<file path="src/rtl/fgen_pkg.sv">
// Function generator shared types and constants.
// Used by the PWM output stage and its helpers.
package fgen_pkg;

  localparam int WIDTH_DEF  = 8;
  localparam int AMP_W_DEF  = 4;
  localparam int PERIOD_MAX = 254;

  typedef enum logic {
    IDLE,
    RUN
  } state_t;

  // A period of 2^w-1 cycles ends at count 2^w-2.
  function automatic int period_max(input int w);
    return (1 << w) - 2;
  endfunction

endpackage

</file>
<file path="src/rtl/pwm_dac_stage_if.sv">
// Sample stream and PWM output bundle between
// the waveform generator and the PWM output stage.
interface pwm_dac_stage_if
  import fgen_pkg::*;
#(
  parameter int WIDTH = WIDTH_DEF,
  parameter int AMP_W = AMP_W_DEF
);

  logic             en;
  logic [WIDTH-1:0] sample;
  logic [AMP_W-1:0] amp;
  logic             pwm_out;
  logic             tick;
  logic             busy;

  modport master (
    output en,
    output sample,
    output amp,
    input  pwm_out,
    input  tick,
    input  busy
  );

  modport slave (
    input  en,
    input  sample,
    input  amp,
    output pwm_out,
    output tick,
    output busy
  );

endinterface

</file>
<file path="src/rtl/pwm_period_counter.sv">
// Free-running period counter 0..MAX with wrap
// and zero flags; held at zero while disabled.
module pwm_period_counter
  import fgen_pkg::*;
#(
  parameter int W   = WIDTH_DEF,
  parameter int MAX = PERIOD_MAX
) (
  input  logic         clk,
  input  logic         rst,
  input  logic         en,
  output logic [W-1:0] cnt,
  output logic         wrap,
  output logic         zero
);

  assign wrap = (cnt == W'(MAX));
  assign zero = (cnt == '0);

  always_ff @(posedge clk or negedge rst) begin
    if (!rst) begin
      cnt <= '0;
    end else if (!en || wrap) begin
      cnt <= '0;
    end else begin
      cnt <= cnt + 1'b1;
    end
  end

endmodule

</file>
<file path="src/rtl/pwm_dac_stage.sv">
// PWM output stage: amplitude-scales each sample
// and plays it as one fixed-length PWM period.
module pwm_dac_stage
  import fgen_pkg::*;
#(
  parameter int WIDTH = WIDTH_DEF,
  parameter int AMP_W = AMP_W_DEF
) (
  input  logic          clk,
  input  logic          rst,
  pwm_dac_stage_if.slave bus
);

  localparam int PROD_W = WIDTH + AMP_W + 1;

  state_t           state_q;
  state_t           state_d;
  logic             load;
  logic             run;
  logic [WIDTH-1:0] cnt;
  logic             wrap;
  logic             zero;
  logic [WIDTH-1:0] duty;
  logic [AMP_W:0]   amp_p1;
  logic [PROD_W-1:0] prod;
  logic [WIDTH-1:0] scaled;

  // amp+1 in 1..2^AMP_W, so full scale is unity gain.
  assign amp_p1 = {1'b0, bus.amp} + 1'b1;
  assign prod   = PROD_W'(bus.sample)
                * PROD_W'(amp_p1);
  assign scaled = WIDTH'(prod >> AMP_W);

  assign run = (state_q == RUN);

  pwm_period_counter #(
    .W   (WIDTH),
    .MAX (period_max(WIDTH))
  ) u_cnt (
    .clk  (clk),
    .rst  (rst),
    .en   (run),
    .cnt  (cnt),
    .wrap (wrap),
    .zero (zero)
  );

  always_ff @(posedge clk or negedge rst) begin
    if (!rst) begin
      state_q <= IDLE;
    end else begin
      state_q <= state_d;
    end
  end

  // A stop request only takes effect at the wrap.
  always_comb begin
    state_d = state_q;
    load    = 1'b0;
    unique case (state_q)
      IDLE: begin
        if (bus.en) begin
          state_d = RUN;
          load    = 1'b1;
        end
      end
      RUN: begin
        if (wrap) begin
          if (bus.en) begin
            load = 1'b1;
          end else begin
            state_d = IDLE;
          end
        end
      end
      default: state_d = IDLE;
    endcase
  end

  always_ff @(posedge clk or negedge rst) begin
    if (!rst) begin
      duty <= '0;
    end else if (load) begin
      duty <= scaled;
    end
  end

  assign bus.pwm_out = run && (cnt < duty);
  assign bus.tick    = run && zero;
  assign bus.busy    = run;

endmodule

</file>
<file path="src/flat_wrapper.sv">
// flat-port wrapper written by rule: the top's interface ports become plain ports
module pwm_dac_stage_flat import fgen_pkg::*;
#(
  parameter int WIDTH = WIDTH_DEF,
  parameter int AMP_W = AMP_W_DEF
)
  (clk, rst, bus_en, bus_sample, bus_amp, bus_pwm_out, bus_tick, bus_busy);
  pwm_dac_stage_if #(.WIDTH(WIDTH), .AMP_W(AMP_W)) bus_i ();
  input  logic clk;
  input  logic rst;
  input wire logic [$bits(bus_i.en)-1:0] bus_en;
  input wire logic [$bits(bus_i.sample)-1:0] bus_sample;
  input wire logic [$bits(bus_i.amp)-1:0] bus_amp;
  output wire logic [$bits(bus_i.pwm_out)-1:0] bus_pwm_out;
  output wire logic [$bits(bus_i.tick)-1:0] bus_tick;
  output wire logic [$bits(bus_i.busy)-1:0] bus_busy;
  assign bus_i.en = bus_en;
  assign bus_i.sample = bus_sample;
  assign bus_i.amp = bus_amp;
  assign bus_pwm_out = bus_i.pwm_out;
  assign bus_tick = bus_i.tick;
  assign bus_busy = bus_i.busy;
  pwm_dac_stage #(.WIDTH(WIDTH), .AMP_W(AMP_W)) u_core (.clk(clk), .rst(rst), .bus(bus_i));
endmodule
</file>
<file path="config.mk">
export PLATFORM = ihp-sg13g2
export DESIGN_NAME = pwm_dac_stage_flat
export DESIGN_NICKNAME = d
export VERILOG_FILES = /design/src/rtl/fgen_pkg.sv /design/src/rtl/pwm_dac_stage_if.sv /design/src/rtl/pwm_period_counter.sv /design/src/rtl/pwm_dac_stage.sv /design/src/flat_wrapper.sv
export SDC_FILE = /design/constraint.sdc
export NUM_CORES = 1
export LEC_CHECK = 0
export BUFFER_PORTS_ARGS = -buffer_cell sg13g2_buf_1
export CORE_MARGIN = 22
export CORE_UTILIZATION = 59
export CTS_BUF_LIST = sg13g2_buf_2 sg13g2_buf_4 sg13g2_buf_8
export CTS_CLUSTER_DIAMETER = 150
export DETAILED_ROUTE_END_ITERATION = 6
export PLACE_DENSITY = 0.81
export SLEW_MARGIN = 15
export SYNTH_ARGS = -nofsm -noshare
export SYNTH_HDL_FRONTEND = slang
export SYNTH_SLANG_ARGS = --single-unit
</file>
<file path="constraint.sdc">
create_clock -name clk -period 2.4 [get_ports clk]
set_clock_uncertainty 0.15 [all_clocks]
set_input_delay 0.12 -clock clk [delete_from_list [all_inputs] [get_ports clk]]
set_output_delay 0.12 -clock clk [all_outputs]
set_load 0.05 [all_outputs]
</file>
==> results.cfg, run 1 <==
[status]
outcome = complete, no violations

[layout]
drive_gt1_share_pct = 5.088
antennaDiodeCount = 0
post_layout_nonfiller_instances = 452
area_growth_syn_to_layout_pct = 5.507
final_area_um2 = 5040
nets = 466

[worst_setup_path]
crit_type = input pin to flip-flop
cp-end-kind = flip-flop
required_ns = 2.31
path_cells = buf_1, and2_2, xnor2_1, nor3_1, a221oi_1, mux2_2, or3_1, nand3_1, a221oi_1, nor4_2, a21oi_2, a22oi_1, nand4_1
r2r-end = u_core.duty[5]
slowest_delay_ns = 0.24
rrSetupSlack_ns = 0.81
cp_max_fo = 8
crit_top_cell = a221oi_1
critPathArrivalTime_ns = 2.19
r2r_start = u_core.u_cnt.cnt[2]
cpMaxStageDelayCell = mux2_2
cp-start-kind = input pin
r2r_cells = 7

[synthesis]
ys_seq_elements = 17
syn_inst = 412
yosys_warnings = 1
syn_nets = 427
synth_top_flop_cell = dfrbpq_1
yosys.area.top_type_share_pct = 17.43
synth.cells.most_frequent = o21ai_1, nand2_1, nor2_1
ys_types = 36
synth.cell_area_um2 = 4777
synth.avg_cell_area_um2 = 11.60
post-synth-top-count-cell = o21ai_1
yosysSeqAreaShare_pct = 17.43
yosys-top-cells-area = dfrbpq_1, o21ai_1, xnor2_1, nand2_1, nor2_1
synth_top_cell_by_area = dfrbpq_1

[routing]
routed_wl_um = 9128
drtAntennaViolNets = 0
vias_per_cell = 6.467
wl_per_cell_um = 20.19
firstDrtPassIters = 4
via_count = 2923
drc = 0
drtIter0Drc = 198

[power_and_ir_drop]
power_mw = 0.8894
power.density_nw_per_um2 = 176.4
peakVddDrop_uv = 2360
leakage_nw = 192.3

[place]
dp_hpwl_um = 7303
dpl.cell_count = 440
place_area_um2 = 4872
port_buffers = 17
place_congestion = 0.4853

[sta]
final-setup-viol-count = 0
min_period_over_period_pct = 95.06
drv_fanout = 0
whs_ns = 0.04503
hold_viol = 0
relSlewSlack_pct = 88.58
max_freq_mhz = 438.3
slew_violations = 0
fin_crit_ns = 2.282
worst_pin_slew_ns = 0.2865

[cts]
cts_buffers = 5
cts_buffer_depth = 2
cts_max_level = 2
clk_pin_slew_ns = 0.04
clock-sinks = 17
worstSkewPairLatency_ns = 0.19
cts-root-buf = buf_4
cts_tree = built

[grt]
grt_max_degree = 9
grt_antenna_before_repair = 0
grt-ovfl-total = 0
grt_pass1_vias = 2801
grt.total_usage_pct = 7.206
grt_pass1_wl_um = 15620

[floorplan]
die_h_um = 134.0
chipWidth_um = 134.0
n_tap_cell = 0
rows = 23
ioPinCount = 18
die_area_um2 = 17950
start_util_pct = 61.22
coreArea_um2 = 7804

[flow_run]
maxCapViolCount = 0

[min_path]
hold_path_class = input pin to asynchronous set/reset pin
==> flip-flops by register name, summed over array words and instances, names as in the netlist <==
signal and flops:
u_core.duty 8, u_core.u_cnt.cnt 8, u_core.bus.busy 1
==> report_power, final <==
part	internal [mW]	switching [mW]	total, mW
registers	0.371	0	0.371
logic	0.154	0.215	0.368
clock network	0.0802	0.0694	0.150
total	0.605	0.284	0.889
==> through the flow <==
step           TNS (ns)  worst slack [ns]  util (%)
3_3_place_gp          0           0.03084     62.43
2_1_floorplan         0            0.1698         -
4_1_cts               0            0.1360     63.78
6_report              0            0.1185     64.59
3_5_place_dp    -0.1543          -0.05806     62.43
5_1_grt        -0.02782          -0.01666     64.59
==> worst max path at each step <==
stage                    start        endpoint  slack (ns)  cells past startpoint
finish              bus_amp[1]  u_core.duty[5]        0.12                     13
global route        bus_amp[1]  u_core.duty[4]       -0.02                     13
CTS                 bus_amp[0]  u_core.duty[5]        0.14                     14
detailed placement  bus_amp[0]  u_core.duty[5]       -0.06                     14
global placement    bus_amp[0]  u_core.duty[6]        0.03                     14
floorplan           bus_amp[1]  u_core.duty[5]        0.17                     14
==> area by class of cell <==
cell class | count | area (um2)
timing repair buffer | 68 | 535.2
inverter | 17 | 92.53
multi-input combinational | 342 | 3491
clock buffer | 5 | 72.58
sequential | 17 | 832.8
clock inverter | 3 | 16.33
fill | 443 | 2763
==> critical path: cells and delay by family <==
family                 cells  cell delay [ns]
XOR/XNOR                   1             0.22
buffers and inverters      1             0.13
AO/OA/AOI/OAI              4             0.54
AND/OR/NAND/NOR            6             0.96
multiplexers               1             0.24
==> layout by cell type (no fill, tap or decap), types with 7 or more instances in the layout <==
master     n
a21o_1    12
a21oi_1   26
a221oi_1  14
a22oi_1   14
and2_1    13
and3_1     7
buf_1     60
dfrbpq_1  17
inv_1     20
nand2_1   41
nand2b_1  13
nand3_1   11
nor2_1    39
nor2b_1   17
nor3_1    11
o21ai_1   43
or3_1      8
xnor2_1   22
xor2_1    13
==> logic make-up (layout without fill, tap and decap cells) <==
family	Yosys count	in the layout	synth area share [%]
xor gates and xnor gates	35	35	10.64
AOI/OAI and AO/OA	114	114	25.02
muxes	3	3	1.177
buffers and inverters	53	93	9.800
and+or+nand+nor	190	190	35.93
DFF	17	17	17.43
==> repair_timing <==
action                                  4_1_cts  5_1_grt
endpoints found under the setup margin        0        4
setup buffers                                 0        3
gates resized for setup                       0        9
endpoints found under the hold margin         1        0
hold buffers                                  1        0
==> layer usage <==
layer   wire, um  global-route usage (%)
Metal3      3725                   10.32
Metal4       417                  0.2130
Metal2      4984                   19.52
Metal5         0                       0
No activity file was read; power rests on OpenSTA's default activity.
==> run 2: changes to the inputs <==
--- a/config.mk
+++ b/config.mk
@@ -11,7 +11,7 @@
 export CTS_BUF_LIST = sg13g2_buf_2 sg13g2_buf_4 sg13g2_buf_8
 export CTS_CLUSTER_DIAMETER = 150
 export DETAILED_ROUTE_END_ITERATION = 6
-export PLACE_DENSITY = 0.81
+export PLACE_DENSITY = 0.86
 export SLEW_MARGIN = 15
 export SYNTH_ARGS = -nofsm -noshare
 export SYNTH_HDL_FRONTEND = slang
==> results.cfg, run 2 (synthesis gave the netlist of run 1 again) <==
[status]
outcome = complete, no violations

[sta]
drv_fanout = 0
whs_ns = 0.1373
hold_viol = 0
relSlewSlack_pct = 88.47
min_period_over_period_pct = 93.68
slew_violations = 0
fin_ws_ns = 0.1517
fin_setup_tns_ns = 0
final-setup-viol-count = 0
worst_pin_slew_ns = 0.2892
fin_crit_ns = 2.248
max_freq_mhz = 444.8

[grt]
grt-ovfl-total = 0
grt_pass1_vias = 2797
grt_max_degree = 9
grt.total_usage_pct = 7.034
grt_pass1_wl_um = 15260
grt_antenna_before_repair = 0

[place]
place_congestion = 0.4813
port_buffers = 17
post-place-ws_ns = -0.08875
dpl.cell_count = 443
place_area_um2 = 4897
dp_hpwl_um = 7357

[routing]
firstDrtPassIters = 4
drc = 0
wl_per_cell_um = 20.07
routed_wl_um = 9254
via_count = 2986
drtIter0Drc = 210
drtAntennaViolNets = 0
vias_per_cell = 6.477

[worst_setup_path]
cp-start-kind = input pin
rrSetupSlack_ns = 0.82
cp-end-kind = flip-flop
crit_start = bus_amp[1]
cpMaxStageDelayCell = a221oi_1
cp_max_fo = 7
path_cells = buf_1, and2_2, xnor2_1, buf_2, a22oi_1, a221oi_1, mux2_1, o21ai_1, nand3_1, a221oi_1, nor4_2, a21oi_2, nand3b_1, nand4_1
r2r_cells = 8
crit_top_cell = a221oi_1
critPathArrivalTime_ns = 2.15
crit_buf_inv = 2
crit_family = compound AO/OA/AOI/OAI gates
slowest_delay_ns = 0.22
crit_type = input pin to flip-flop
r2r-end = u_core.duty[5]
required_ns = 2.30
r2r_start = u_core.u_cnt.cnt[0]

[power_and_ir_drop]
intPower_mw = 0.6102
leakage_nw = 187.9
clockPowerShare_pct = 16.5
peakVddDrop_uv = 1133
p_comb_share_pct = 42.3
power.density_nw_per_um2 = 176.7
seqPwrFrac_pct = 41.3
power_mw = 0.8996
p_sw_mw = 0.2892
swShare_pct = 32.15

[cts]
clock-sinks = 17
cts-root-buf = buf_4
cts_max_level = 2
cts_tree = built
worstSkewPairLatency_ns = 0.18
clk_pin_slew_ns = 0.04
cts_buffers = 5
cts_buffer_depth = 2

[layout]
post_layout_nonfiller_instances = 461
final_util_pct = 65.24
drive_gt1_share_pct = 5.423
antennaDiodeCount = 0
n_fill_cell = 444
nets = 475
layout_common_cells = buf_1, o21ai_1, nand2_1
area_growth_syn_to_layout_pct = 6.571
final_area_um2 = 5091
final_common_cell = buf_1

[flow_run]
maxCapViolCount = 0

[min_path]
min_to = u_core.duty[0]
min_path_cells = 2
worstHoldStart = u_core.duty[0]
hold_path_class = flip-flop to flip-flop

[floorplan]
chipWidth_um = 134.0
start_util_pct = 61.22
die_area_um2 = 17950
rows = 23
die_h_um = 134.0
n_tap_cell = 0
ioPinCount = 18
coreArea_um2 = 7804
[run 2: changes by cell type in the layout (fill, tap and decap cells not counted), sizes merged]
cell,change
buf,+8
dlygate4sd3,+1
[run 2: worst reg2reg max path, delay by kind of cell, from the launching register on]
family | cells | stage delay [ns]
simple gates | 5 | 0.61
buf+inv | 2 | 0.21
compound gates | 1 | 0.24
flops | 1 | 0.25
[run 2: cell type report]
type	instances	area, um2	area share, %
sequential	17	832.8	16.36
multi-input combinational	342	3480	68.35
clock buffer	5	72.58	1.426
inverter	17	92.53	1.818
timing repair buffer	77	596.9	11.72
clock inverter	3	16.33	0.3207
[run 2: what timing repair did]
item / CTS / global route
endpoints found under the hold margin: 2 / 0
endpoints found under the setup margin: 0 / 3
resized for setup: 0 / 4
hold buffers: 2 / 0
setup buffers: 0 / 8
[run 2: worst max-delay path by stage]
| stage | cells past startpoint | slack (ns) | endpoint |
|---|---|---|---|
| final | 14 | 0.15 | u_core.duty[5] |
| after global routing | 15 | -0.04 | u_core.duty[5] |
| after CTS | 14 | 0.11 | u_core.duty[5] |
| after detailed placement | 14 | -0.09 | u_core.duty[5] |
| after global placement | 14 | 0.03 | u_core.duty[6] |
| after floorplan | 14 | 0.17 | u_core.duty[5] |
[run 2: power by group through the flow]
stage	combinational, mW	clock (mW)	sequential, mW
6_report	0.380	0.148	0.371
5_1_grt	0.417	0.157	0.371
4_1_cts	0.361	0.150	0.371
3_5_place_dp	0.358	0	0.375
3_3_place_gp	0.345	0	0.375
2_1_floorplan	0.292	0	0.376
[run 2: metal layers]
layer,global-route usage (%),vias up,routed length [um],share of wire (%)
Metal3,10.06,117,3681,40
Metal1,-,1537,-,-
Metal5,0,-,2,0.022
Metal4,0.2663,2,567,6.1
Metal2,19.01,1330,5002,54
==> run 3: changes to the inputs <==
--- a/config.mk
+++ b/config.mk
@@ -6,12 +6,12 @@
 export NUM_CORES = 1
 export LEC_CHECK = 0
 export BUFFER_PORTS_ARGS = -buffer_cell sg13g2_buf_1
-export CORE_MARGIN = 22
+export CORE_MARGIN = 20
 export CORE_UTILIZATION = 59
 export CTS_BUF_LIST = sg13g2_buf_2 sg13g2_buf_4 sg13g2_buf_8
 export CTS_CLUSTER_DIAMETER = 150
 export DETAILED_ROUTE_END_ITERATION = 6
-export PLACE_DENSITY = 0.86
+export PLACE_DENSITY = 0.9
 export SLEW_MARGIN = 15
 export SYNTH_ARGS = -nofsm -noshare
 export SYNTH_HDL_FRONTEND = slang
==> results.cfg, run 3 (synthesis gave the netlist of run 1 again) <==
[place]
place_congestion = 0.5277
dp_hpwl_um = 7342
port_buffers = 17

[grt]
grt-ovfl-total = 0
grt_pass1_vias = 2766
grt.total_usage_pct = 7.338
grt_max_degree = 9
grt_pass1_wl_um = 15420
grt_antenna_before_repair = 0

[worst_setup_path]
cp-start-kind = input pin
path_cells = buf_1, buf_2, xor2_1, buf_2, nand2_1, nor3_1, o21ai_1, or3_1, a21oi_1, nand2b_2, a221oi_1, nor4_2, a21oi_2, a22oi_1, nand4_1
cp-end-kind = flip-flop
critPathArrivalTime_ns = 2.19
cp_max_fo = 8
slowest_delay_ns = 0.22
crit_buf_inv = 3
crit_type = input pin to flip-flop
crit_family = simple AND/OR/NAND/NOR gates
cpMaxStageDelayCell = nor4_2
crit_top_cell = buf_2
required_ns = 2.30

[layout]
final_common_cell = buf_1
area_growth_syn_to_layout_pct = 5.735
nets = 472
layout_common_cells = buf_1, o21ai_1, nand2_1
n_fill_cell = 428
drive_gt1_share_pct = 4.367
antennaDiodeCount = 0

[sta]
fin_crit_ns = 2.292
fin_setup_tns_ns = 0
relSlewSlack_pct = 89.72
max_freq_mhz = 436.4
worst_pin_slew_ns = 0.2576
hold_viol = 0
min_period_over_period_pct = 95.48
slew_violations = 0
whs_ns = 0.06836
drv_fanout = 0
final-setup-viol-count = 0

[cts]
cts_max_level = 2
cts_buffers = 5
cts_buffer_depth = 2
clk_pin_slew_ns = 0.04
clock-sinks = 17
worstSkewPairLatency_ns = 0.19
cts-root-buf = buf_4
cts_tree = built

[status]
outcome = complete, no violations

[min_path]
hold_path_class = input pin to asynchronous set/reset pin

[routing]
drc = 0
firstDrtPassIters = 5
vias_per_cell = 6.524
drtAntennaViolNets = 0
routed_wl_um = 9297
drtIter0Drc = 211
via_count = 2988
wl_per_cell_um = 20.30

[floorplan]
rows = 23
coreArea_um2 = 7804
die_area_um2 = 16900
chipWidth_um = 130.0
start_util_pct = 61.22
n_tap_cell = 0
ioPinCount = 18
die_h_um = 130.0

[power_and_ir_drop]
leakage_nw = 194.4
peakVddDrop_uv = 1004
power.density_nw_per_um2 = 178.7

[flow_run]
maxCapViolCount = 0
run 3: final timing paths:
| kind | start | end | slack [ns] | cells after the start |
|---|---|---|---|---|
| hold reg to reg | u_core.duty[2] | u_core.duty[2] | 0.14 | 2 |
| setup / recovery | bus_amp[0] | u_core.duty[5] | 0.11 | 15 |
| min in group clk | u_core.duty[2] | u_core.duty[2] | 0.14 | 2 |
| max in group asynchronous | rst | u_core.u_cnt.cnt[3] | 1.77 | 2 |
| setup reg to reg | u_core.u_cnt.cnt[0] | u_core.duty[5] | 0.91 | 8 |
| hold / removal | rst | u_core.bus.busy | 0.07 | 1 |
run 3: worst register-to-register path, delay by kind of cell (launching register included):
kind            cells  stage delay [ns]
compound gates      1             0.20
flops               1             0.25
simple gates        5             0.55
buf+inv             2             0.22
run 3: per-layer routing:
layer	routed length, um	vias to the layer above	track usage (%)	part of all wire, %
Metal5	0	-	0	0
Metal4	620	0	0.4430	6.7
Metal1	-	1533	-	-
Metal2	4916	1319	20.13	53
Metal3	3759	136	10.19	40
run 3: layout make-up:
type	count	area, um2	area share (%)
Timing Repair Buffer	74	557.0	11.03
Clock inverter	3	16.33	0.3233
Clock buffer	5	72.58	1.437
Inverter	17	92.53	1.832
Multi-Input combinational cell	342	3480	68.89
Sequential cell	17	832.8	16.49
run 3: power by group:
group | switching (mW) | total (mW) | internal (mW)
registers | 0 | 0.371 | 0.371
clock network | 0.0691 | 0.149 | 0.0802
logic | 0.225 | 0.382 | 0.157
total | 0.294 | 0.903 | 0.609
run 3: what timing repair did:
item / in CTS / in global routing
setup buffers: 0 / 6
hold buffers: 1 / 0
setup endpoints to repair: 0 / 3
gates resized for setup: 0 / 3
endpoints found under the hold margin: 1 / 0
run 3: through the flow:
stage               cell area, um2  power (mW)  utilization, %  setup WS (ns)  cells
floorplan                     4777      0.6675               -         0.1698    412
global placement              4895      0.7185           62.73        0.07012    443
detailed placement            4895      0.7334           62.73       -0.04889    443
CTS                           5000      0.8831           64.08         0.1264    452
global route                  5051      0.9524           64.73       -0.02655    458
finish                        5051      0.9026           64.73         0.1084    458
